===== src/rtl/i2c_pkg.sv =====
`default_nettype none
// +----------------------------------------------------------------------+
// | i2c_pkg : shared FSM encoding and defaults for the I2C req arbiter    |
// | Rev 1.0                                                               |
// +----------------------------------------------------------------------+
package i2c_pkg;

    typedef enum logic [1:0] {
        ST_IDLE   = 2'd0,
        ST_ISSUE  = 2'd1,
        ST_ACTIVE = 2'd2,
        ST_FINISH = 2'd3
    } arb_state_t;

    localparam int c_start_timeout_def = 1024;

    function automatic int idx_w(input int n);
        return (n > 2) ? $clog2(n) : 1;
    endfunction

endpackage
`default_nettype wire


===== src/rtl/i2c_req_arbiter_rr_pick.sv =====
`default_nettype none
// +----------------------------------------------------------------------+
// | rr_pick : round-robin selector, search starts one past ptr            |
// | Rev 1.0                                                               |
// +----------------------------------------------------------------------+
module rr_pick #(
    parameter int N_REQ = 4,
    parameter int IDX_W = 2
) (
    input  logic [N_REQ-1:0] req,
    input  logic [IDX_W-1:0] ptr,
    output logic [N_REQ-1:0] winner,
    output logic [IDX_W-1:0] idx,
    output logic             valid
);

    logic [IDX_W-1:0] w_cand;

    always_comb begin
        winner = '0;
        idx    = '0;
        valid  = 1'b0;
        w_cand = '0;
        for (int i = 1; i <= N_REQ; i++) begin
            w_cand = IDX_W'((int'(ptr) + i) % N_REQ);
            if (!valid && req[w_cand]) begin
                valid          = 1'b1;
                idx            = w_cand;
                winner[w_cand] = 1'b1;
            end
        end
    end

endmodule
`default_nettype wire


===== src/rtl/i2c_req_arbiter.sv =====
`default_nettype none
// +----------------------------------------------------------------------+
// | i2c_req_arbiter : shares one I2C master among N_REQ requesters        |
// | Rev 1.0                                                               |
// +----------------------------------------------------------------------+
module i2c_req_arbiter
    import i2c_pkg::*;
#(
    parameter int N_REQ         = 4,
    parameter int START_TIMEOUT = c_start_timeout_def
) (
    input  logic               clk,
    input  logic               rst,
    input  logic [N_REQ-1:0]   req,
    input  logic [N_REQ*7-1:0] req_addr,
    input  logic [N_REQ-1:0]   req_rnw,
    input  logic [N_REQ*2-1:0] req_size,
    input  logic [N_REQ*8-1:0] req_wdata,
    input  logic [N_REQ-1:0]   req_wvalid,
    output logic [N_REQ-1:0]   gnt,
    output logic [N_REQ-1:0]   wready,
    output logic [7:0]         rdata,
    output logic [N_REQ-1:0]   rvalid,
    output logic [N_REQ-1:0]   done,
    output logic [N_REQ-1:0]   err,
    output logic               m_start,
    output logic [6:0]         m_addr,
    output logic               m_rnw,
    output logic [1:0]         m_size,
    output logic [7:0]         m_data,
    output logic               m_data_valid,
    input  logic               m_busy,
    input  logic               m_dataReq,
    input  logic               m_newData,
    input  logic [7:0]         m_data_o
);

    localparam int c_idx_w  = idx_w(N_REQ);
    localparam int c_tcnt_w = $clog2(START_TIMEOUT) + 1;

    arb_state_t          r_state, w_state_nxt;
    logic [N_REQ-1:0]    r_gnt;
    logic [c_idx_w-1:0]  r_win;
    logic [c_idx_w-1:0]  r_ptr;
    logic [6:0]          r_addr;
    logic                r_rnw;
    logic [1:0]          r_size;
    logic [c_tcnt_w-1:0] r_tcnt;
    logic                r_nd_q;
    logic                r_busy_q;
    logic [7:0]          r_rdata;
    logic [N_REQ-1:0]    r_rvalid;
    logic [N_REQ-1:0]    r_done;
    logic [N_REQ-1:0]    r_err;

    logic [N_REQ-1:0]    w_pick_oh;
    logic [c_idx_w-1:0]  w_pick_idx;
    logic                w_pick_vld;
    logic                w_grant;
    logic                w_timeout;
    logic                w_busy_fall;
    logic                w_nd_rise;
    logic [6:0]          w_sel_addr;
    logic                w_sel_rnw;
    logic [1:0]          w_sel_size;
    logic [7:0]          w_gnt_wdata;
    logic                w_gnt_wvalid;

    rr_pick #(
        .N_REQ (N_REQ),
        .IDX_W (c_idx_w)
    ) u_rr_pick (
        .req    (req),
        .ptr    (r_ptr),
        .winner (w_pick_oh),
        .idx    (w_pick_idx),
        .valid  (w_pick_vld)
    );

    assign w_busy_fall = r_busy_q & ~m_busy;
    assign w_nd_rise   = m_newData & ~r_nd_q;

    // Field muxes: winner-of-pick for latching, current grant for write data.
    always_comb begin
        w_sel_addr   = '0;
        w_sel_rnw    = 1'b0;
        w_sel_size   = '0;
        w_gnt_wdata  = '0;
        w_gnt_wvalid = 1'b0;
        for (int i = 0; i < N_REQ; i++) begin
            if (w_pick_oh[i]) begin
                w_sel_addr = req_addr[i*7 +: 7];
                w_sel_rnw  = req_rnw[i];
                w_sel_size = req_size[i*2 +: 2];
            end
            if (r_gnt[i]) begin
                w_gnt_wdata  = req_wdata[i*8 +: 8];
                w_gnt_wvalid = req_wvalid[i];
            end
        end
    end

    always_comb begin
        w_state_nxt = r_state;
        w_grant     = 1'b0;
        w_timeout   = 1'b0;
        case (r_state)
            ST_IDLE: begin
                if (w_pick_vld && !m_busy) begin
                    w_grant     = 1'b1;
                    w_state_nxt = ST_ISSUE;
                end
            end
            ST_ISSUE: begin
                if (m_busy) begin
                    w_state_nxt = ST_ACTIVE;
                end else if (r_tcnt == c_tcnt_w'(START_TIMEOUT - 1)) begin
                    w_timeout   = 1'b1;
                    w_state_nxt = ST_IDLE;
                end
            end
            ST_ACTIVE: begin
                if (w_busy_fall) begin
                    w_state_nxt = ST_FINISH;
                end
            end
            ST_FINISH: w_state_nxt = ST_IDLE;
            default:   w_state_nxt = ST_IDLE;
        endcase
    end

    always_ff @(posedge clk) begin
        if (rst) begin
            r_state <= ST_IDLE;
        end else begin
            r_state <= w_state_nxt;
        end
    end

    always_ff @(posedge clk) begin
        if (rst) begin
            r_gnt    <= '0;
            r_win    <= '0;
            r_ptr    <= c_idx_w'(N_REQ - 1);
            r_addr   <= '0;
            r_rnw    <= 1'b0;
            r_size   <= '0;
            r_tcnt   <= '0;
            r_nd_q   <= 1'b0;
            r_busy_q <= 1'b0;
            r_rdata  <= '0;
            r_rvalid <= '0;
            r_done   <= '0;
            r_err    <= '0;
        end else begin
            r_rvalid <= '0;
            r_done   <= '0;
            r_err    <= '0;
            r_nd_q   <= m_newData;
            r_busy_q <= m_busy;

            if (w_grant) begin
                r_gnt  <= w_pick_oh;
                r_win  <= w_pick_idx;
                r_addr <= w_sel_addr;
                r_rnw  <= w_sel_rnw;
                r_size <= w_sel_size;
                r_tcnt <= '0;
            end

            if (r_state == ST_ISSUE && !m_busy && !w_timeout) begin
                r_tcnt <= r_tcnt + c_tcnt_w'(1);
            end

            if (w_timeout) begin
                r_err <= r_gnt;
                r_gnt <= '0;
            end

            // done is visible during FINISH while the grant is still held
            if (r_state == ST_ACTIVE && w_busy_fall) begin
                r_done <= r_gnt;
            end

            if (r_state == ST_FINISH) begin
                r_ptr <= r_win;
                r_gnt <= '0;
            end

            if (r_state == ST_ACTIVE && w_nd_rise) begin
                r_rdata  <= m_data_o;
                r_rvalid <= r_gnt;
            end
        end
    end

    assign gnt          = r_gnt;
    assign rdata        = r_rdata;
    assign rvalid       = r_rvalid;
    assign done         = r_done;
    assign err          = r_err;
    assign m_start      = (r_state == ST_ISSUE);
    assign m_addr       = r_addr;
    assign m_rnw        = r_rnw;
    assign m_size       = r_size;
    assign m_data       = (r_state == ST_ACTIVE) ? w_gnt_wdata : 8'h00;
    assign m_data_valid = (r_state == ST_ACTIVE) ? w_gnt_wvalid : 1'b0;
    assign wready       = (r_state == ST_ACTIVE && m_dataReq) ? r_gnt : '0;

endmodule
`default_nettype wire


===== config.mk =====
export PLATFORM = asap7
export DESIGN_NAME = i2c_req_arbiter
export DESIGN_NICKNAME = d
export VERILOG_FILES = /design/src/rtl/i2c_pkg.sv /design/src/rtl/i2c_req_arbiter_rr_pick.sv /design/src/rtl/i2c_req_arbiter.sv
export SDC_FILE = /design/constraint.sdc
export NUM_CORES = 1
export LEC_CHECK = 0
export BUFFER_PORTS_ARGS = -buffer_cell BUFx2_ASAP7_75t_R
export CAP_MARGIN = 20
export CORE_MARGIN = 3
export CORE_UTILIZATION = 43
export CORNER = BC
export CTS_CLUSTER_SIZE = 25
export DETAILED_ROUTE_END_ITERATION = 8
export PLACE_DENSITY_LB_ADDON = 0.25
export SETUP_SLACK_MARGIN = 15.0
export SLEW_MARGIN = 30
export SYNTH_ARGS = -nofsm -noshare
export SYNTH_HDL_FRONTEND = slang
export SYNTH_HIERARCHICAL = 1
export SYNTH_MINIMUM_KEEP_SIZE = 0
export SYNTH_SLANG_ARGS = --single-unit

===== constraint.sdc =====
# times in ps, capacitances in fF
create_clock -name clk -period 410 [get_ports clk]
set_clock_uncertainty 20 [all_clocks]
set_input_delay 82 -clock clk [delete_from_list [all_inputs] [get_ports clk]]
set_output_delay 82 -clock clk [all_outputs]
set_load 1 [all_outputs]

===== asap7_excerpts/config.mk =====
# Some lines of asap7/config.mk
# The design's config.mk overrides what is set with ?=.
export DONT_USE_CELLS          = *x1p*_ASAP7* *xp*_ASAP7*
export DONT_USE_CELLS          += SDF* ICG*
export IO_PLACER_H             ?= M4
export IO_PLACER_V             ?= M5
export MIN_ROUTING_LAYER       ?= M2
export MIN_CLK_ROUTING_LAYER   ?= M4
export MAX_ROUTING_LAYER       ?= M7

===== asap7_excerpts/tech.lef =====
# Some lines of asap7/lef/asap7_tech_1x_201209.lef
LAYER M2
  TYPE ROUTING ;
  DIRECTION HORIZONTAL ;
  WIDTH 0.018 ;
  PITCH 0.045 0.036 ;
END M2
LAYER M3
  TYPE ROUTING ;
  DIRECTION VERTICAL ;
  PITCH 0.036 ;
  WIDTH 0.018 ;
END M3
LAYER M4
  TYPE ROUTING ;
  DIRECTION HORIZONTAL ;
  PITCH 0.048 ;
  WIDTH 0.024 ;
END M4
LAYER M5
  TYPE ROUTING ;
  DIRECTION VERTICAL ;
  PITCH 0.048 ;
  WIDTH 0.024 ;
END M5
LAYER M6
  TYPE ROUTING ;
  DIRECTION HORIZONTAL ;
  PITCH 0.064 ;
  WIDTH 0.032 ;
END M6
LAYER M7
  TYPE ROUTING ;
  DIRECTION VERTICAL ;
  PITCH 0.064 ;
  WIDTH 0.032 ;
  TYPE ROUTING ;
  DIRECTION VERTICAL ;
END M7
# Some lines of asap7/lef/asap7sc7p5t_28_R_1x_220121a.lef
SITE asap7sc7p5t
  CLASS CORE ;
  SIZE 0.054 BY 0.270 ;
END asap7sc7p5t

===== asap7_excerpts/setRC.tcl =====
# Some lines of asap7/setRC.tcl
# kohm/um and fF/um, for estimates until the routed wires are extracted.
set_layer_rc -layer M2 -resistance 4.62311E-02 -capacitance 1.84542E-01
set_layer_rc -layer M3 -resistance 3.63251E-02 -capacitance 1.53955E-01
set_layer_rc -layer M4 -resistance 2.03083E-02 -capacitance 1.89434E-01
set_layer_rc -layer M5 -resistance 1.93005E-02 -capacitance 1.71593E-01
set_layer_rc -layer M6 -resistance 1.18619E-02 -capacitance 1.76146E-01
set_layer_rc -layer M7 -resistance 1.25311E-02 -capacitance 1.47030E-01
set_wire_rc -signal -resistance 3.23151E-02 -capacitance 1.73323E-01
set_wire_rc -clock -resistance 5.13971E-02 -capacitance 1.44549E-01

===== asap7_excerpts/cells.lib =====
/* Parts of the Liberty data used for synthesis and timing (excerpt, values as in the source). It
   holds, for a selection of cell families, the type with the most total area after synthesis of run
   1. It also covers part of the worst setup path after synthesis of run 1. Delay tables are given
   for some arcs of that path, cut to the rows and columns near its slews and loads. Where several
   tables fit an arc's edges, the slowest sets its delay; tables that set no delay on this path are
   left out. The other tables are samples, cut to their first index points. All files have the units
   and conditions of the first. Everything else is left out. */
/* asap7/lib/NLDM/asap7sc7p5t_AO_RVT_FF_nldm_211120.lib.gz */
library (asap7sc7p5t_AO_RVT_FF_nldm_211120) {
  delay_model : table_lookup;
  capacitive_load_unit (1,ff);
  leakage_power_unit : "1pW";
  time_unit : "1ps";
  voltage_unit : "1V";
  input_threshold_pct_fall : 50;
  input_threshold_pct_rise : 50;
  nom_temperature : 0;
  nom_voltage : 0.77;
  output_threshold_pct_fall : 50;
  output_threshold_pct_rise : 50;
  slew_lower_threshold_pct_fall : 10;
  slew_lower_threshold_pct_rise : 10;
  slew_upper_threshold_pct_fall : 90;
  slew_upper_threshold_pct_rise : 90;
  operating_conditions (PVT_0P77V_0C) {
    process : 1;
    temperature : 0;
    voltage : 0.77;
  }
  lu_table_template (delay_template_7x7_x1) {
    variable_1 : input_net_transition;
    variable_2 : total_output_net_capacitance;
  }
  cell (AO21x1_ASAP7_75t_R) {
    area : 0.08748;
    leakage_power () {
      value : 82.0151;
    }
    pin (Y) {
      direction : output;
      function : "(A1 * A2) + (B)";
      max_capacitance : 46.08;
      timing () {
        related_pin : "B";
        timing_sense : positive_unate;
        timing_type : combinational;
        when : "(!A1 * A2)";
        cell_rise (delay_template_7x7_x1) {
          index_1 ("10, 20, 40");
          index_2 ("0.72, 1.44");
          values ( \
            "11.8318, 13.9384", \
            "13.9533, 16.1035", \
            "16.7949, 18.9545" \
          );
        }
      }
    }
    pin (A1) {
      direction : input;
      capacitance : 0.620008;
    }
    pin (A2) {
      direction : input;
      capacitance : 0.634173;
    }
    pin (B) {
      direction : input;
      capacitance : 0.634463;
    }
  }
}
/* asap7/lib/NLDM/asap7sc7p5t_INVBUF_RVT_FF_nldm_220122.lib.gz */
library (asap7sc7p5t_INVBUF_RVT_FF_nldm_211120) {
  lu_table_template (delay_template_7x7_x1) {
    variable_1 : input_net_transition;
    variable_2 : total_output_net_capacitance;
  }
  cell (BUFx6f_ASAP7_75t_R) {
    area : 0.1458;
    pin (Y) {
      direction : output;
      function : "A";
      max_capacitance : 184.32;
      timing () {
        related_pin : "A";
        timing_sense : positive_unate;
        timing_type : combinational;
        cell_fall (delay_template_7x7_x1) {
          index_1 ("5, 10");
          index_2 ("2.88, 5.76, 11.52");
          values ( \
            "11.6621, 13.293, 16.0337", \
            "13.3651, 14.9841, 17.745" \
          );
        }
      }
    }
    pin (A) {
      direction : input;
      capacitance : 1.33316;
    }
  }
  cell (INVx1_ASAP7_75t_R) {
    area : 0.04374;
    leakage_power () {
      value : 32.6162;
    }
    pin (Y) {
      direction : output;
      function : "!A";
      max_capacitance : 46.08;
    }
    pin (A) {
      direction : input;
      capacitance : 0.683716;
    }
  }
}
/* asap7/lib/NLDM/asap7sc7p5t_OA_RVT_FF_nldm_211120.lib.gz */
library (asap7sc7p5t_OA_RVT_FF_nldm_211120) {
  lu_table_template (delay_template_7x7_x1) {
    variable_1 : input_net_transition;
    variable_2 : total_output_net_capacitance;
  }
  cell (OA211x2_ASAP7_75t_R) {
    area : 0.11664;
    leakage_power () {
      value : 109.87;
    }
    pin (Y) {
      direction : output;
      function : "(A1 * B * C) + (A2 * B * C)";
      max_capacitance : 92.16;
      timing () {
        related_pin : "A1";
        timing_sense : positive_unate;
        timing_type : combinational;
        cell_rise (delay_template_7x7_x1) {
          index_1 ("10, 20");
          index_2 ("1.44, 2.88");
          values ( \
            "20.7787, 23.5675", \
            "23.5121, 26.3686" \
          );
        }
      }
    }
    pin (A1) {
      direction : input;
      capacitance : 0.541166;
    }
    pin (A2) {
      direction : input;
      capacitance : 0.570419;
    }
    pin (B) {
      direction : input;
      capacitance : 0.437017;
    }
    pin (C) {
      direction : input;
      capacitance : 0.447261;
    }
  }
}
/* asap7/lib/NLDM/asap7sc7p5t_SIMPLE_RVT_FF_nldm_211120.lib.gz */
library (asap7sc7p5t_SIMPLE_RVT_FF_nldm_250407) {
  lu_table_template (delay_template_7x7) {
    variable_1 : input_net_transition;
    variable_2 : total_output_net_capacitance;
  }
  cell (AND2x2_ASAP7_75t_R) {
    area : 0.08748;
    pin (Y) {
      direction : output;
      function : "(A * B)";
      max_capacitance : 92.16;
      timing () {
        related_pin : "B";
        timing_sense : positive_unate;
        timing_type : combinational;
        cell_rise (delay_template_7x7) {
          index_1 ("5, 10, 20");
          index_2 ("1.44, 2.88, 5.76");
          values ( \
            "14.5526, 17.064, 21.3821", \
            "16.0074, 18.5079, 22.8394", \
            "18.674, 21.1732, 25.5252" \
          );
        }
      }
    }
    pin (A) {
      direction : input;
      capacitance : 0.565527;
    }
    pin (B) {
      direction : input;
      capacitance : 0.577011;
    }
  }
  cell (NAND2x1_ASAP7_75t_R) {
    area : 0.08748;
    cell_leakage_power : 73.0228;
    leakage_power () {
      value : 73.0228;
    }
    pin (Y) {
      direction : output;
      function : "(!A) + (!B)";
      max_capacitance : 46.08;
      timing () {
        related_pin : "A";
        timing_sense : negative_unate;
        timing_type : combinational;
        cell_fall (delay_template_7x7) {
          index_1 ("10, 20, 40, 80");
          index_2 ("0.72, 1.44");
          values ( \
            "6.52672, 8.19198", \
            "7.63134, 9.55224", \
            "8.94421, 11.3913", \
            "9.953, 13.2663" \
          );
        }
      }
    }
    pin (A) {
      direction : input;
      capacitance : 1.07898;
    }
    pin (B) {
      direction : input;
      capacitance : 1.08055;
    }
  }
  cell (NOR2x1_ASAP7_75t_R) {
    area : 0.08748;
    pin (Y) {
      direction : output;
      function : "(!A * !B)";
      max_capacitance : 46.08;
      timing () {
        related_pin : "A";
        timing_sense : negative_unate;
        timing_type : combinational;
        cell_rise (delay_template_7x7) {
          index_1 ("5, 10");
          index_2 ("0.72, 1.44, 2.88");
          values ( \
            "6.86443, 8.7756, 12.5136", \
            "8.09743, 10.0696, 13.8263" \
          );
        }
      }
    }
    pin (A) {
      direction : input;
      capacitance : 1.08944;
    }
    pin (B) {
      direction : input;
      capacitance : 1.10419;
    }
  }
}
/* asap7/lib/NLDM/asap7sc7p5t_SEQ_RVT_FF_nldm_220123.lib */
library (asap7sc7p5t_SEQ_RVT_FF_nldm_220123) {
  power_lut_template (passive_power_template_7x1) {
    variable_1 : input_transition_time;
  }
  cell (DFFHQNx1_ASAP7_75t_R) {
    area : 0.2916;
    leakage_power () {
      value : 150.698;
    }
    pin (QN) {
      direction : output;
      function : "IQN";
      max_capacitance : 46.08;
    }
    pin (CLK) {
      direction : input;
      capacitance : 0.52201;
      internal_power () {
        when : "(!D * !QN)";
        fall_power (passive_power_template_7x1) {
          index_1 ("5, 10, 20");
          values ( \
            "0.729938, 0.724046, 0.718802" \
          );
        }
      }
    }
    pin (D) {
      direction : input;
      capacitance : 0.62135;
    }
    ff (IQN,IQNN) {
      clocked_on : "CLK";
      next_state : "!D";
    }
  }
}

# Word level (Yosys, flattened, before mapping)
# Cells that the tools add are included.
# op_classes
order_cmp,8
eq_ne,7
n_addsub,5
muxes,63
bitwise,10
reduce_logical,25
# op_table
op,count
8-bit 2-to-1 mux,5
7-bit 2-to-1 mux,4
1-bit 2-to-1 mux,26
2-bit 2-to-1 mux,12
11-bit 2-to-1 mux,2
4-bit 2-to-1 mux,5
1-bit logical AND,13
"2-bit by 3-bit < comparator with 1-bit output, second input constant",4
4-bit bitwise OR,3
"11-bit by 1-bit adder with 11-bit output, second input constant",1
"11-bit by 10-bit equality test with 1-bit output, second input constant",1
1-bit binary-select mux with 2-bit select,4
1-bit demux with 2-bit select,4
"2-bit by 1-bit >= comparator with 1-bit output, second input constant",4
2-bit case mux with 4 select lines,1
2-bit OR reduction,3
1-bit logical NOT,5
1-bit inverter,5
"2-bit by 1-bit adder with 2-bit output, second input constant",2
"2-bit adder, second input constant",2
"2-bit equality test, second input constant",2
"2-bit inequality test, second input constant",2
"3-bit by 1-bit inequality test with 1-bit output, second input constant",1
3-bit AND reduction,1
other kinds (5),6
# totals
wordCells,132
output_inout_bits,48
input_bits,93
reg_bits,53

# Depth between registers and ports, before layout
# Gate-level depths: netlist of run 1.
# depth
word_depth,18
depth_mapped,11
ltp_nobuf,9

# By module
# The synthesis of run 1 kept the hierarchy.
# modules_own_cells
module,cells_each,seq_area_each_um2,area_per_inst_um2,n_inst
i2c_req_arbiter,362,15.455,43.084,1
rr_pick,34,0.000,3.426,1

# Worst setup path before layout of run 1
# OpenSTA, ideal clock, no wires.
# synth_path
path_type,input port to flip-flop
start,input req[3]
end,"register r_addr[0], in the netlist m_addr[0]"
stages,10
path_buffers,2
arrival_time_ps,238.8
setup_time_ps,15.2
slack_ps,136.0
required_time_ps,374.8
path_cell_list,BUFx6f > NOR2x1 > AO21x1 > AO22x1 > AND2x2 > BUFx2 > NAND2x1 > OA211x2 > AOI211x1 > OA211x2
# synth_via
elab_cells_between_ends,32
cone_classes,22 x mux; 3 x bitwise; 7 x reduce/logical
# synth_lines
item,line_no,text
from (decl),i2c_req_arbiter.sv:14,"input logic [N_REQ-1:0] req,"
1-bit binary-select mux with 2-bit select,i2c_req_arbiter_rr_pick.sv:26,if (!valid && req[w_cand]) begin
1-bit 2-to-1 mux (not written as such),i2c_req_arbiter_rr_pick.sv:26,
1-bit 2-to-1 mux,i2c_req_arbiter_rr_pick.sv:26,
1-bit logical NOT,i2c_req_arbiter_rr_pick.sv:26,
1-bit logical AND,i2c_req_arbiter_rr_pick.sv:26,
1-bit 2-to-1 mux,i2c_req_arbiter_rr_pick.sv:26,
1-bit logical NOT,i2c_req_arbiter_rr_pick.sv:26,
1-bit logical AND,i2c_req_arbiter_rr_pick.sv:26,
1-bit 2-to-1 mux,i2c_req_arbiter_rr_pick.sv:26,
1-bit logical NOT,i2c_req_arbiter_rr_pick.sv:26,
1-bit logical AND,i2c_req_arbiter_rr_pick.sv:26,
4-bit 2-to-1 mux (*),i2c_req_arbiter_rr_pick.sv:26,
net w_pick_oh[1],i2c_req_arbiter.sv:56,logic [N_REQ-1:0] w_pick_oh;
7-bit 2-to-1 mux (*) (3 in a row),i2c_req_arbiter.sv:91,if (w_pick_oh[i]) begin
to (signal assigned),i2c_req_arbiter.sv:165,r_addr <= w_sel_addr;
to (decl),i2c_req_arbiter.sv:45,logic [6:0] r_addr;
# Mark *: on every way through the listed nets, which the timed path passes. The rest lies on a longest branch. The select of a mux whose other input is x is not followed.
# A chain may end at the register's enable or synchronous reset.

# Worst setup path after layout of run 1
# layout_path
start,"register r_gnt[2], in the netlist gnt[2]"
end,output m_data[5]
# layout_via
elab_chain_len,3
# layout_lines
item,line_no,text
from (decl),i2c_req_arbiter.sv:42,logic [N_REQ-1:0] r_gnt;
from (signal assigned),i2c_req_arbiter.sv:163,r_gnt <= w_pick_oh;
8-bit 2-to-1 mux (2 in a row),i2c_req_arbiter.sv:96,if (r_gnt[i]) begin
8-bit 2-to-1 mux,i2c_req_arbiter.sv:206,assign m_data = (r_state == ST_ACTIVE) ? w_gnt_wdata : 8'h00;
to (decl),i2c_req_arbiter.sv:30,"output logic [7:0] m_data,"
# No other way between the ends.

# Use of the excerpt's cells after synthesis of run 1
# synth_cell_usage
cell,count,area_um2
DFFHQNx1,53,15.455
OA211x2,46,5.365
NAND2x1,48,4.199
INVx1,69,3.018
AO21x1,25,2.187
NOR2x1,19,1.662
AND2x2,18,1.575
BUFx6f,4,0.583
types not in the excerpt (26),114,12.466
all cells,396,46.510

# Cell delays on the worst setup path before layout of run 1
# OpenSTA, ideal clock, no wires.
# synth_launch
path_type,input port to flip-flop
port_arrival_ps,82.0
# synth_path_arcs
cell,arc,edge_in_out,input_transition_ps,fanout,load_fF,cell_delay_ps,out_arrival_ps
BUFx6f,A->Y,fall->fall,0.0,8,7.10,12.2,94.2
NOR2x1,A->Y,fall->rise,9.4,2,1.20,9.2,103.5
AO21x1,B->Y,rise->rise,10.8,1,0.45,11.2,114.7
AO22x1,A2->Y,rise->rise,6.6,1,0.58,16.0,130.7
AND2x2,B->Y,rise->rise,8.6,3,2.23,17.0,147.6
BUFx2,A->Y,rise->rise,10.7,10,10.25,27.0,174.7
NAND2x1,A->Y,rise->fall,33.1,1,0.43,7.6,182.3
OA211x2,B->Y,fall->fall,8.1,1,0.98,25.6,207.9
AOI211x1,B->Y,fall->rise,10.1,1,0.54,9.8,217.7
OA211x2,A1->Y,rise->rise,17.0,1,0.62,21.1,238.8
# synth_capture
arrival_time_ps,238.8
required_time_ps,374.8
slack_ps,136.0

==> results.toml, run 1 <==
[status]
status = "complete, no violations"

[floorplanning]
io_pins = 141
core_um2 = 104
die-area_um2 = 269
die_x_um = 16.4
initial_core_util = 0.449
die_h_um = 16.4
rows = 37

[routing]
wl_per_cell_um = 2.22
vias = 3921
via_per_inst = 6.58
drcViolationCount = 0
first_pass_iters = 4
wl_um = 1330
ant_nets = 0
drt_iter0_markers = 165

[sta]
postLayoutSetupSlackWorst_ps = 59.6
worst_pin_slew_ps = 111
slew_viol_final = 0
finalSetupViolations = 0
fmax_ghz = 2.85
hold_viol_final = 0
relSlewSlack = 0.653
final.min_clock_period_ps = 350
setup-tns-final_ps = 0
hold-worst-slack_ps = 22.3
period_share = 0.855
rsz0062_at_grt = "no"

[run]
maxCapViolations = 0

[place]
dp_slack_ps = 105
gp_congestion = 0.556
hpwlAfterDp_um = 1110
io_buffers = 140
placedInstanceArea_um2 = 57.0

[yosys]
ys_types = 34
avgSynthCellArea_um2 = 0.117
syn_area_um2 = 46.5
syn_nets = 489
seq_area_frac_synth = 0.332
synth_seq_cells = 53
yosysWarnings = 33
synthCells = 396

[setup_path]
cp_data_required_time_ps = 308
worst-setup-path-type = "flip-flop to output pin"
start_kind = "flip-flop"
worst_path_largest_cell_delay_ps = 72
critPathCaptureType = "output pin"
crit_slowest_cell = "DFFHQNx1"
cpLargestDelayFamily = "compound AO/OA/AOI/OAI gates"
crit_chain = "INVx1, AO221x1, OA211x2, OA21x2, BUFx2"
cp.buffers_inverters = 2
cp_max_fo = 13
cp_data_arrival_time_ps = 248

[layout]
finalInstanceArea_um2 = 58.3
fin_nets = 614
fill_cells = 578
multi_input_area_um2 = 25.9
syn2layout_area_growth_pct = 25.4
final_layout_size_suffix_gt1_frac = 0.475
fin_util = 0.563
antenna_cells = 0
seq_area_um2 = 15.5

[global_routing]
grt_pass1_wl_um = 1950
grt_pass1_vias = 3629
grt_use_total = 0.0571
grt_max_degree = 30
overflow = 0

[worst_hold_path]
hold_class = "flip-flop to flip-flop"

[clock_tree]
cts-root-buf = "BUFx2"
ctsHoldBuffers = 0
clkSinkCount = 53
cts_buffers = 5
cts_tree = "built"
path_clk_slew_ps = 36
post_cts_resized = 0
htree_levels = 2
clockBufferDepth = 2
clock_latency_ps = 44
cts_setup_buffers = 0

[pwr]
power.density_mw_per_mm2 = 8260
internal-power_mw = 0.355
p_sw_mw = 0.126
irDropWorstVdd_uv = 3220
swShare = 0.262
clkPwrFrac = 0.311
p_comb_frac = 0.241
pwr-share-seq = 0.448
p_leak_nw = 35.0
-- worst register-to-register path, stage by stage, from the launching register on --
cell	delay, ps
DFFHQNx1	41
INVx1	32
AO21x1	31
AOI221x1	12
BUFx3	25
INVx1	31
OA211x2	40
AOI211x1	10
OA211x2	23
-- power by group through the flow --
stage	Clock, mW	Combinational (mW)	Sequential (mW)
finish	0.150	0.116	0.216
global route	0.157	0.122	0.217
CTS	0.152	0.117	0.216
detailed placement	0	0.117	0.223
global placement	0	0.116	0.223
floorplan	0	0.0871	0.219
-- per-stage QoR --
step | instances | total power, mW
3_5_place_dp | 588 | 0.340
3_3_place_gp | 588 | 0.339
6_report | 596 | 0.482
4_1_cts | 596 | 0.484
5_1_grt | 596 | 0.496
2_1_floorplan | 396 | 0.306
-- per-layer routing --
metal	global-route usage	wire length, um	share of wire	vias to the layer above
M4	0.0451	255	0.19	56
M6	0	0	0	0
M5	0.0302	99	0.075	2
M7	0	0	0	-
M1	-	-	-	1602
M3	0.0937	499	0.38	273
M2	0.115	470	0.35	1988
-- registers in the layout (all words and copies together) (netlist names) --
signal	count
rdata	8
m_rnw	1
r_state	2
r_busy_q	1
done	4
r_tcnt	11
rvalid	4
r_win	2
m_size	2
gnt	4
err	4
r_ptr	2
m_addr	7
r_nd_q	1
-- layout make-up --
class | instances | area share
Timing Repair Buffer | 143 | 0.179
Sequential cell | 53 | 0.265
Tap cell | 74 | 0.0370
Inverter | 70 | 0.0528
Clock buffer | 8 | 0.0225
Multi-Input combinational cell | 248 | 0.443
-- Yosys cell counts (all sizes together) --
cell	count	share of area
INV	70	0.066
DFFHQN	53	0.33
NAND2	49	0.093
OA211	46	0.12
AO21	31	0.060
BUF	25	0.046
NOR2	19	0.036
AND2	18	0.034
OA21	15	0.033
AOI211	12	0.045
AND3	9	0.017
AO221	9	0.028
OR2	7	0.014
OR3	7	0.013
OR4	6	0.013
AND4	4	0.0091
AO32	4	0.010
AOI21	3	0.0075
AO22	2	0.0056
OR5	2	0.0050
AND5	1	0.0025
AOI221	1	0.0044
NAND3	1	0.0034
OAI21	1	0.0025
OAI22	1	0.0031
-- layout by cell type (no fill, tap or decap), types with 3 or more instances in the layout --
cell type  instances
AO221x1            9
AO21x2             6
BUFx3              3
AO32x1             4
DFFHQNx1          53
OA211x2           46
OR2x2              6
AND3x1             9
OR4x1              5
AND4x1             3
AND2x2            18
NAND2x1           48
AOI211x1          12
NOR2x1            19
AO21x1            25
OR3x1              6
INVx1             69
BUFx2            146
AOI21x1            3
OA21x2            15
-- final timing paths --
kind	startpoint	endpoint	slack (ps)	cells past startpoint
max	gnt[2]$_SDFFE_PP0P_	m_data[5]	60	5
min reg2reg	r_tcnt[9]$_SDFFE_PP0P_	r_tcnt[9]$_SDFFE_PP0P_	22	1
max reg2reg	r_ptr[1]$_SDFFE_PP1P_	m_size[0]$_SDFFE_PP0P_	139	8
min	r_tcnt[9]$_SDFFE_PP0P_	r_tcnt[9]$_SDFFE_PP0P_	22	1
-- logic make-up after synthesis --
logic type | Yosys count | synth area share
flip-flops | 53 | 0.332
AND/OR/NAND/NOR | 123 | 0.241
AO/OA/AOI/OAI | 125 | 0.315
buffers and inverters | 95 | 0.112
Power figures use the tool's default switching activity.
==> run 2: changes to the inputs <==
==> constraint.sdc (replaced) <==
# times in ps, capacitances in fF
create_clock -name clk -period 410 [get_ports clk]
set_clock_uncertainty 20 [all_clocks]
set_input_delay 20.5 -clock clk [delete_from_list [all_inputs] [get_ports clk]]
set_output_delay 20.5 -clock clk [all_outputs]
set_load 1 [all_outputs]
==> results.toml, run 2 (synthesis results as in run 1) <==
[clock_tree]
clkSinkCount = 53
post_cts_resized = 0
htree_levels = 2
clockBufferDepth = 2
cts_buffers = 5
clock_latency_ps = 45
path_clk_slew_ps = 37
cts-root-buf = "BUFx2"
cts_tree = "built"

[routing]
wl_m4_um = 245
first_pass_iters = 4
m2Wirelength_um = 496
wl_um = 1400
drcViolationCount = 0
wl_per_cell_um = 2.13
via_per_inst = 6.45
drt_iter0_markers = 118
vias = 4249
ant_nets = 0
wl_m3_um = 558

[sta]
finalSetupViolations = 0
period_share = 0.782
setup-tns-final_ps = 0
fmax_ghz = 3.12
final.min_clock_period_ps = 321
worst_pin_slew_ps = 127
slew_viol_final = 0
rsz0062_at_grt = "no"
relSlewSlack = 0.604
hold_viol_final = 0
hold-worst-slack_ps = 1.06

[setup_path]
r2r_slack_ps = 89
crit_slowest_cell = "AOI221x1"
regToRegEndpoint = "m_rnw$_SDFFE_PP0P_"
worst_path_largest_cell_delay_ps = 52
r2r-start = "r_ptr[1]$_SDFFE_PP1P_"
cp_data_arrival_time_ps = 338
critPathCaptureType = "flip-flop"
cp_max_fo = 11
worst-setup-path-type = "flip-flop to flip-flop"
crit_chain = "INVx1, AO21x1, AOI221x1, INVx1, OA211x2, AOI211x1, OA211x2, BUFx2"
cp_data_required_time_ps = 427
reg2reg_depth = 8
start_kind = "flip-flop"

[pwr]
irDropWorstVdd_uv = 2580
p_leak_nw = 37.4
power.density_mw_per_mm2 = 7260
p_comb_frac = 0.289
swShare = 0.287
internal-power_mw = 0.323
p_sw_mw = 0.130
pwr-share-seq = 0.476
p_total_mw = 0.453
clkPwrFrac = 0.235

[layout]
largest_register_ffs = 11
antenna_cells = 0
layout_commonest_cell = "BUFx2"
syn2layout_area_growth_pct = 34.1
fill_cells = 572
fin_nets = 677
regMostFlops = "r_tcnt"
multi_input_area_um2 = 25.9
layout_common_cells = "BUFx2, INVx1, DFFHQNx1"
seq_area_um2 = 15.5
final_layout_size_suffix_gt1_frac = 0.532

[floorplanning]
core_um2 = 104
initial_core_util = 0.449
die_h_um = 16.4
die_x_um = 16.4
io_pins = 141
rows = 37
die-area_um2 = 269

[global_routing]
grt_pass1_vias = 4001
overflow = 0
grt_use_total = 0.0607
grt_pass1_wl_um = 2090
grt_max_degree = 29

[place]
gp_congestion = 0.555
io_buffers = 140
hpwlAfterDp_um = 1120

[worst_hold_path]
min_to = "r_state[1]$_SDFFE_PP0P_"
hold_class = "input pin to flip-flop"
holdPathStages = 4
worstHoldStart = "m_busy"

[status]
status = "complete, no violations"

[run]
maxCapViolations = 0
## run 2: timing repair
item	in CTS	in global routing
hold buffers	65	0
hold endpoints to repair	39	0
setup buffers	0	0
## run 2: worst max path at each step
stage	slack (ps)	cells past startpoint	start	to
6_report	89	8	r_ptr[1]$_SDFFE_PP1P_	m_rnw$_SDFFE_PP0P_
5_1_grt	73	8	r_ptr[1]$_SDFFE_PP1P_	m_rnw$_SDFFE_PP0P_
4_1_cts	90	8	r_ptr[1]$_SDFFE_PP1P_	m_rnw$_SDFFE_PP0P_
3_5_place_dp	102	7	r_ptr[1]$_SDFFE_PP1P_	m_rnw$_SDFFE_PP0P_
3_3_place_gp	106	7	r_ptr[1]$_SDFFE_PP1P_	m_addr[3]$_SDFFE_PP0P_
2_1_floorplan	171	11	r_ptr[1]$_SDFFE_PP1P_	m_addr[0]$_SDFFE_PP0P_
## run 2: area by class of cell
| type | count | share of cell area |
|---|---|---|
| Multi-Input combinational cell | 248 | 0.414 |
| Sequential cell | 53 | 0.248 |
| Timing Repair Buffer | 206 | 0.241 |
| Inverter | 70 | 0.0493 |
| Tap cell | 74 | 0.0346 |
| Clock buffer | 7 | 0.0115 |
| Clock inverter | 1 | 0.00164 |
## run 2: metal layers
layer,track usage,part of all wire,up-vias
M1,-,-,1728
M2,0.125,0.35,2185
M3,0.102,0.40,282
M4,0.0418,0.17,54
M5,0.0317,0.073,0
M6,0,0,0
M7,0,0,-
## run 2: per-stage QoR
| stage | cells | utilization | setup WS (ps) | cell area, um^2 |
|---|---|---|---|---|
| after global routing | 659 | 0.602 | 72.8 | 62.4 |
| after detailed placement | 586 | 0.549 | 102 | 56.8 |
| after CTS | 659 | 0.602 | 89.6 | 62.4 |
| final | 659 | 0.602 | 89.3 | 62.4 |
| after floorplan | 396 | - | 171 | 46.5 |
| after global placement | 586 | 0.549 | 106 | 56.8 |
## run 2: critical path, delay by kind of cell, from the launching register on
| kind | cells | cell delay [ps] |
|---|---|---|
| AO/OA/AOI/OAI | 5 | 158 |
| buffers and inverters | 3 | 89 |
| flip-flops | 1 | 41 |
## run 2: power by group through the flow
stage | logic, mW | clock network [mW] | registers [mW]
floorplan | 0.0871 | 0 | 0.219
finish | 0.131 | 0.107 | 0.216
global placement | 0.116 | 0 | 0.223
CTS | 0.131 | 0.109 | 0.216
global route | 0.137 | 0.113 | 0.217
detailed placement | 0.117 | 0 | 0.223
==> run 3: changes to the inputs <==
clock period = 280 ps   (was 410 ps; I/O delays follow)
==> results.toml, run 3 (synthesis results as in run 1) <==
[layout]
stdcell_count = 680
finalInstanceArea_um2 = 64.3
regMostFlops = "r_tcnt"
largest_register_ffs = 11
layout_commonest_cell = "BUFx2"
layout_common_cells = "BUFx2, INVx1, DFFHQNx1"
fin_util = 0.621
antenna_cells = 0
fill_cells = 592
final_layout_size_suffix_gt1_frac = 0.553
fin_nets = 698
syn2layout_area_growth_pct = 38.3

[floorplanning]
core_um2 = 104
die_x_um = 16.4
die-area_um2 = 269
rows = 37
die_h_um = 16.4
io_pins = 141
initial_core_util = 0.449

[sta]
final.min_clock_period_ps = 258
rsz0062_at_grt = "no"
setup-tns-final_ps = 0
hold_viol_final = 0
finalSetupViolations = 0
postLayoutSetupSlackWorst_ps = 22.1
relSlewSlack = 0.775
worst_pin_slew_ps = 71.9
slew_viol_final = 0
period_share = 0.921
fmax_ghz = 3.88

[routing]
wl_per_cell_um = 2.10
first_pass_iters = 4
drcViolationCount = 0
wl_um = 1430
via_per_inst = 6.33
ant_nets = 0
vias = 4307
drt_iter0_markers = 88

[clock_tree]
path_clk_slew_ps = 39
htree_levels = 2
clockBufferDepth = 2
clock_latency_ps = 46
cts_tree = "built"
cts_buffers = 5
clkSinkCount = 53
cts-root-buf = "BUFx2"

[place]
dp_slack_ps = 41.7
gp_congestion = 0.551
dp.cells = 591
io_buffers = 140
hpwlAfterDp_um = 1130
placedInstanceArea_um2 = 57.3

[run]
maxCapViolations = 0

[setup_path]
cp_data_required_time_ps = 246
worst-setup-path-type = "flip-flop to output pin"
critPathCaptureType = "output pin"
start_kind = "flip-flop"
cp_data_arrival_time_ps = 224
cp_max_fo = 9

[global_routing]
grt_max_degree = 29
grt_pass1_wl_um = 2120
grt_pass1_vias = 4037
grt_use_total = 0.0620
overflow = 0

[status]
status = "complete, no violations"

[pwr]
irDropWorstVdd_uv = 4480
p_leak_nw = 39.1
power.density_mw_per_mm2 = 10900

[worst_hold_path]
hold_class = "input pin to flip-flop"
## run 3: changes by cell type in the layout (fill, tap and decap cells not counted), sizes merged
cell,before,now
BUF,213,233
INV,71,72
## run 3: cell type report
class	instances	area (um^2)	area share
multi-input cells	248	25.9	0.402
repair buffers	227	16.7	0.260
flip-flops and latches	53	15.5	0.241
inverters	70	3.11	0.0483
well taps	74	2.16	0.0336
clock buffers	6	0.802	0.0125
clock inverters	2	0.233	0.00363
## run 3: worst paths after layout
check	startpoint	to	slack, ps	cells past startpoint
max	gnt[0]$_SDFFE_PP0P_	m_data[6]	22	6
min reg2reg	r_tcnt[10]$_SDFFE_PP0P_	r_tcnt[10]$_SDFFE_PP0P_	22	1
max reg2reg	r_ptr[0]$_SDFFE_PP1P_	m_size[1]$_SDFFE_PP0P_	24	9
min	m_data_o[2]	rdata[2]$_SDFFE_PP0P_	2	5
## run 3: critical path, stage by stage (launching register included)
cell,delay (ps)
DFFHQNx2,57
INVx1,15
AND2x2,26
AO221x1,23
OA211x2,25
OA21x2,17
BUFx2,14
## run 3: metal layers
| layer | global-route usage | wire, um |
|---|---|---|
| M2 | 0.121 | 477 |
| M7 | 0 | 0 |
| M4 | 0.0473 | 269 |
| M5 | 0.0357 | 118 |
| M6 | 0 | 0 |
| M3 | 0.105 | 561 |
## run 3: power by group
group	switching (mW)	internal, mW	total (mW)
Clock	0.106	0.0804	0.187
Sequential	0.0130	0.301	0.314
Combinational	0.0848	0.116	0.201
## run 3: through the flow
step                      total power, mW  hold slack [ps]
final                               0.702             2.14
after global routing                0.721           0.0307
after CTS                           0.704           0.0619
after detailed placement            0.499             12.1
after global placement              0.498             11.8
after floorplan                     0.449            -3.04
## run 3: what timing repair did
action,4_1_cts,5_1_grt
hold endpoints to repair,42,1
setup endpoints to repair,1,9
hold buffers,80,1
gates resized for setup,1,2
setup buffers,0,0
